--- config.mk ---
export PLATFORM = asap7
export DESIGN_NAME = stack_arbiter
export DESIGN_NICKNAME = d
export VERILOG_FILES = /design/src/rtl/stack_arbiter.sv
export SDC_FILE = /design/constraint.sdc
export NUM_CORES = 1
export LEC_CHECK = 0
export ABC_AREA = 1
export BUFFER_PORTS_ARGS = -buffer_cell BUFx2_ASAP7_75t_R
export CORE_MARGIN = 2.5
export CORE_UTILIZATION = 55
export CORNER = TC
export CTS_CLUSTER_SIZE = 30
export DETAILED_ROUTE_END_ITERATION = 10
export GPL_TIMING_DRIVEN = 0
export HOLD_SLACK_MARGIN = 6.0
export PLACE_DENSITY = 0.95
export SYNTH_ARGS = -nofsm -noshare
export SYNTH_HDL_FRONTEND = slang
export SYNTH_SLANG_ARGS = --single-unit
--- constraint.sdc ---
# times in ps, capacitances in fF
create_clock -name Clk -period 440 [get_ports Clk]
set_input_delay 44 -clock Clk [delete_from_list [all_inputs] [get_ports Clk]]
set_output_delay 44 -clock Clk [all_outputs]
set_load 5 [all_outputs]
--- src/rtl/stack_arbiter.sv ---
// stack_arbiter: shares one LIFO stack between requesters A and B, tracking occupancy
// so overflow/underflow are rejected without the stack's own flags.
// Macro STACK_ARB_PRIO_EN: when defined, A has fixed priority over B and the
// round-robin pointer is removed; when undefined, arbitration is round-robin.
module stack_arbiter #(
    parameter int DATA_W = 4,
    parameter int DEPTH  = 8,
    parameter int CNT_W  = 4
) (
    input  logic              Clk,
    input  logic              RstN,
    input  logic              Req_A,
    input  logic              Op_A,
    input  logic [DATA_W-1:0] Din_A,
    output logic              Gnt_A,
    output logic              Err_A,
    output logic [DATA_W-1:0] Dout_A,
    input  logic              Req_B,
    input  logic              Op_B,
    input  logic [DATA_W-1:0] Din_B,
    output logic              Gnt_B,
    output logic              Err_B,
    output logic [DATA_W-1:0] Dout_B,
    output logic              Stk_Push,
    output logic              Stk_Pop,
    output logic [DATA_W-1:0] Stk_Data_In,
    input  logic [DATA_W-1:0] Stk_Data_Out,
    output logic [CNT_W-1:0]  Count,
    output logic              Full,
    output logic              Empty
);
    typedef enum logic [2:0] {IDLE, ISSUE, CAPTURE, DONE, REJECT} state_t;

    state_t            state, state_nxt;
    logic              win_b;
    logic              op_pop;
    logic [DATA_W-1:0] din_l;
    logic [DATA_W-1:0] dout_a, dout_b;
    logic [CNT_W-1:0]  count;
    logic              any_req, pick_b, pick_pop, reject;
    logic [DATA_W-1:0] pick_din;

    assign any_req  = Req_A || Req_B;
    assign pick_pop = pick_b ? Op_B : Op_A;
    assign pick_din = pick_b ? Din_B : Din_A;
    assign reject   = pick_pop ? (count == '0) : (count == CNT_W'(DEPTH));

`ifdef STACK_ARB_PRIO_EN
    assign pick_b = Req_B && !Req_A;
`else
    logic last_b;

    assign pick_b = Req_B && (!Req_A || !last_b);

    // Remember who was served last (rejections included); reset value favours A.
    always_ff @(posedge Clk or negedge RstN)
        if (!RstN)
            last_b <= 1'b1;
        else if (state == IDLE && any_req)
            last_b <= pick_b;
`endif

    // Next state: every non-idle state lasts one cycle.
    always_comb begin
        state_nxt = IDLE;
        state_nxt = (state == IDLE)    ? (!any_req ? IDLE : (reject ? REJECT : ISSUE)) :
                    (state == ISSUE)   ? CAPTURE :
                    (state == CAPTURE) ? DONE : IDLE;
    end

    // State, latched winner request, occupancy and per-requester pop data.
    always_ff @(posedge Clk or negedge RstN)
        if (!RstN) begin
            state  <= IDLE;
            win_b  <= 1'b0;
            op_pop <= 1'b0;
            din_l  <= '0;
            count  <= '0;
            dout_a <= '0;
            dout_b <= '0;
        end else begin
            state <= state_nxt;
            if (state == IDLE && any_req) begin
                win_b  <= pick_b;
                op_pop <= pick_pop;
                din_l  <= pick_din;
            end
            if (state == ISSUE)
                count <= op_pop ? count - CNT_W'(1) : count + CNT_W'(1);
            if (state == CAPTURE && op_pop && !win_b)
                dout_a <= Stk_Data_Out;
            if (state == CAPTURE && op_pop && win_b)
                dout_b <= Stk_Data_Out;
        end

    assign Stk_Push    = (state == ISSUE) && !op_pop;
    assign Stk_Pop     = (state == ISSUE) && op_pop;
    assign Stk_Data_In = (state == ISSUE) ? din_l : '0;
    assign Gnt_A       = (state == DONE) && !win_b;
    assign Gnt_B       = (state == DONE) && win_b;
    assign Err_A       = (state == REJECT) && !win_b;
    assign Err_B       = (state == REJECT) && win_b;
    assign Dout_A      = dout_a;
    assign Dout_B      = dout_b;
    assign Count       = count;
    assign Full        = (count == CNT_W'(DEPTH));
    assign Empty       = (count == '0);

    a_strobe_excl: assert property (@(posedge Clk) disable iff (!RstN) !(Stk_Push && Stk_Pop));
    a_count_range: assert property (@(posedge Clk) disable iff (!RstN) count <= CNT_W'(DEPTH));
endmodule

# Word-level counts from Yosys, hierarchy flattened
# Index checks and enable logic that the tools add are counted.
dict set report word_totals {
  regBits 22
  inputBits 18
  out_inout_bits 24
  wordCells 44
}
dict set report op_classes {
  n_addsub 2
  n_eq_ne 5
  muxes 10
  reduce_logical 19
}
# cell n
set op_table {}
lappend op_table {{$mux 4} 3}
lappend op_table {{$logic_and 1x1->1} 11}
lappend op_table {{$mux 3} 3}
lappend op_table {{$eq 3x2->1 const B} 2}
lappend op_table {{$add 4x1->4 const B} 1}
lappend op_table {{$eq 4x4->1 const B} 1}
lappend op_table {{$logic_not 1->1} 4}
lappend op_table {{$logic_not 4->1} 1}
lappend op_table {{$mux 2} 2}
lappend op_table {{$sub 4x1->4 const B} 1}
lappend op_table {{$eq 3x1->1 const B} 1}
lappend op_table {{$eq 3x3->1 const B} 1}
lappend op_table {{$logic_not 3->1} 1}
lappend op_table {{$logic_or 1x1->1} 2}
lappend op_table {{$mux 1} 2}

# Depth between registers and ports, before layout
dict set report logic_depth {
  depth_word 8
  ltp_mapped 6
  ltp_nobuf 6
}

# Least setup slack after synthesis
# OpenSTA, ideal clock, no wires.
dict set report synth_path {
  path_kind {flip-flop to output port}
  start {register state[1]}
  end {output Stk_Data_In[0]}
  arrival_time_ps 189.5
  required_time_ps 396.0
  slack_ps 206.5
  path_stages_with_launch 5
  path_cell_list {DFFASRHQNx1 -> INVx1 -> OR3x1 -> BUFx6f -> NOR2x1}
}
dict set report synth_via {
  elab_chain_len 2
}
# item line_no
set synth_lines {}
lappend synth_lines {{start: declaration} 34} ;# state_t state, state_nxt;
lappend synth_lines {{start signal: assignment} 82} ;# state <= state_nxt;
lappend synth_lines {{$eq 3x1->1} 98} ;# assign Stk_Data_In = (state == ISSUE) ? din_l : '0;
lappend synth_lines {{$mux 4} 98}
lappend synth_lines {{end: declaration} 26} ;# output logic [DATA_W-1:0] Stk_Data_In,
# Every way passes these cells.

# Worst setup path in the final report
dict set report layout_path {
  start {register state[1]}
  end {output Stk_Data_In[1]}
}
# Same word-level chain as after synthesis.

==> impl_results.md <==
- CTS Buffer Depth: 2
- ANT nets after route: 0
- Hold worst-path end: din_l[3]
- Hold_ws: 7.28 ps
- Unique masters post-synth: 25
- Fin crit share: 73.1%
- Resized cells post-CTS: 0
- Multi-input combinational cell area: 8.68 um2
- Critical path, cell by cell: INVx1 -> OR3x1 -> BUFx6f -> NOR2x1 -> BUFx2
- DRC Markers: 0
- R2R Path End: Count[1]
- Crit path max fanout: 10
- Worst Min Path Start: Din_B[3]
- Clock net sink count: 22
- Hpwl dp: 363 um
- Power Density: 15900 nW/um2
- Startpoint types: flip-flop
- Starting DRT DRC Count: 23
- Cells after Synth: 131
- WS Path Type: reg -> out
- Max stage delay on crit path: 82 ps
- Final min period: 322 ps
- Congestion Overflow GR: 0
- Die width: 10.8 um
- Gr usage total: 4.33%
- Reg2Reg Setup Slack: 203 ps
- RSZ-0062 raised after global routing: false
- Worst vdd ir: 10.9 mV
- Worst reg2reg path startpoint: state[1]
- M3 Use GR: 8.67%
- Netlist Area Pre-Place: 18.7 um2
- P_leak: 15.1 nW
- Min-Delay Path Depth: 3
- H-tree depth: 1
- Clock Skew: 4.41 ps
- Post-CTS Repair Setup Buffers: 0
- Placed insts: 233
- Fin. Hold Viols: 0
- Setup TNS: 0 ps
- Status: completed
- Clk Latency, worst-skew pair: 49 ps
- GP Congestion: 0.487
- Filler cell count: 146
- Synthesized flop and latch total: 22
- Hold-fix buffers, CTS: 1
- Non-filler cells, final: 238
- Share of post-route cells with drive strength above 1: 32.8%
- Port-buffer cells: 41
- CTS tree: done
- Via count: 1381
- Worst Path Required: 396 ps
- Antenna diodes: 0
- YS warnings: 1
- Worst-Margin Slew: 103 ps
- Crit path buf inv count: 3
- Total Nets Final: 218
- Maxcap violations: 0
- Fmax: 3110 MHz
- Syn-to-layout area delta: 29.0%
- M2 Use GR: 7.72%
- First-pass GRT wire length: 670 um
- R2R cell count: 5
- Via/cell ratio: 5.80
- Post-synthesis sequential area ratio: 44.5%
- Core area: 31.2 um2
- Register Area: 8.34 um2
- Worst rel slew slack: 67.9%
- I/O pin total: 42
- Layer with the highest usage: M3
- Row Count: 20
- Data arrival, critical path: 278 ps
- Number of global-route vias before repair: 1352
- Largest net degree at the start of global routing: 23
- Clk root buf: BUFx2
- CP top delay family: buffers and inverters
- Final setup vio count: 0
- Routed WL: 415 um
- Slew Limit Fails: 0
- Chip Height: 10.8 um
- Worst hold path class: in -> reg
- TritonRoute pass-1 iters: 4
- M4 usage: 2.99%
- Wirelength per Cell: 1.74 um
- Syn Area/Cell: 0.143 um2
- CP Capture Type: output pin
- Critical-path top delay cell: DFFASRHQNx1
- CTS Buf Count: 3
- Initial core utilization: 60.0%
- Die Area: 117 um2
- Clock transition at path regs: 41 ps
==> layout make-up <==
| class | instances | area share [%] |
|---|---|---|
| flip-flops and latches | 22 | 34.5 |
| inverters | 27 | 5.31 |
| repair buffers | 42 | 12.7 |
| tie cells | 22 | 3.98 |
| clock inverters | 1 | 0.302 |
| plain buffers | 3 | 1.57 |
| well taps | 40 | 4.83 |
| multi-input cells | 78 | 35.9 |
| clock buffers | 3 | 0.905 |
==> metrics by stage <==
| stage | utilization [%] | total power [mW] | instance area (um2) | setup WS (ps) |
|---|---|---|---|---|
| after floorplan | - | 0.311 | 19.6 | 207 |
| after global placement | 76.3 | 0.356 | 23.8 | 185 |
| after detailed placement | 76.3 | 0.362 | 23.8 | 180 |
| after CTS | 77.4 | 0.387 | 24.2 | 119 |
| after global routing | 77.4 | 0.400 | 24.2 | 109 |
| final | 77.4 | 0.385 | 24.2 | 118 |
==> Yosys cell counts <==
cell type | number | area share [%]
NOR2x1 | 15 | 7.0
INVx2 | 4 | 1.2
OAI21x1 | 17 | 11
AND4x1 | 4 | 2.2
AOI21x1 | 3 | 1.9
OA21x2 | 1 | 0.55
FAx1 | 1 | 1.1
INVx1 | 22 | 5.1
BUFx3 | 1 | 0.47
AND2x4 | 1 | 0.78
NOR3x1 | 3 | 2.6
NOR2x2 | 1 | 0.78
BUFx6f | 2 | 1.6
NAND3x1 | 1 | 0.86
INVx4 | 1 | 0.47
AND2x2 | 1 | 0.47
OAI22x1 | 4 | 3.1
DFFASRHQNx1 | 22 | 45
XOR2x2 | 4 | 3.4
OR3x1 | 3 | 1.4
AO21x1 | 3 | 1.4
NAND2x1 | 13 | 6.1
AND4x2 | 1 | 0.62
NAND2x2 | 2 | 1.6
TIEHIx1 | 1 | 0.23
==> worst register-to-register path: cells and delay by family (launching register included) <==
family | cells | stage delay [ps]
compound gates | 1 | 24
buf+inv | 2 | 55
flops | 1 | 82
simple gates | 2 | 60
==> kinds of logic (layout without fill, tap and decap cells) <==
family / Yosys count / in the layout / synth area share [%]
compound gates: 28 / 28 / 17.5
other cells: 1 / 22 / 0.234
flops: 22 / 22 / 44.5
fa+ha+maj: 1 / 1 / 1.09
simple gates: 45 / 45 / 24.3
buf+inv: 30 / 76 / 8.88
xor+xnor: 4 / 4 / 3.43
==> worst max-delay path by stage <==
stage | slack, ps | start | depth (start not counted) | endpoint
2_1_floorplan | 207 | state[1] | 4 | Stk_Data_In[0]
3_3_place_gp | 185 | state[1] | 5 | Stk_Data_In[3]
3_5_place_dp | 180 | state[1] | 5 | Stk_Data_In[1]
4_1_cts | 119 | state[1] | 5 | Stk_Data_In[1]
5_1_grt | 109 | state[2] | 5 | Stk_Data_In[1]
6_report | 118 | state[1] | 5 | Stk_Data_In[1]
==> cell usage in the layout, fill, tap and decap left out <==
cell,instances
INVx3,1
FAx1,1
INVx4,1
NAND2x1,13
OAI22x1,4
NOR2x1,15
AND4x2,1
BUFx2,45
XOR2x2,4
TIEHIx1,22
BUFx6f,2
AO21x1,3
AND4x1,4
AND2x2,1
INVx1,22
INVx2,4
NOR2x2,1
OAI21x1,17
DFFASRHQNx1,22
BUFx3,1
NAND3x1,1
NOR3x1,3
AND2x4,1
AOI21x1,3
NAND2x2,2
OA21x2,1
OR3x1,3
==> where the power goes <==
part / total (mW) / switching [mW] / internal (mW)
clock network: 0.0271 / 0.0191 / 0.00806
logic: 0.231 / 0.144 / 0.0869
registers: 0.127 / 0.0257 / 0.101
total: 0.385 / 0.189 / 0.196
==> layer usage <==
layer	up-vias	routed length [um]
M2	722	123
M5	0	29
M7	-	0
M4	30	59
M1	520	-
M6	0	0
M3	109	203
==> flip-flops by register name (all words and copies together), names as in the netlist <==
| name | count |
|---|---|
| Count | 4 |
| din_l | 4 |
| win_b | 1 |
| Dout_A | 4 |
| Dout_B | 4 |
| state | 3 |
| last_b | 1 |
| op_pop | 1 |
No activity file was read; power rests on OpenSTA's default activity.
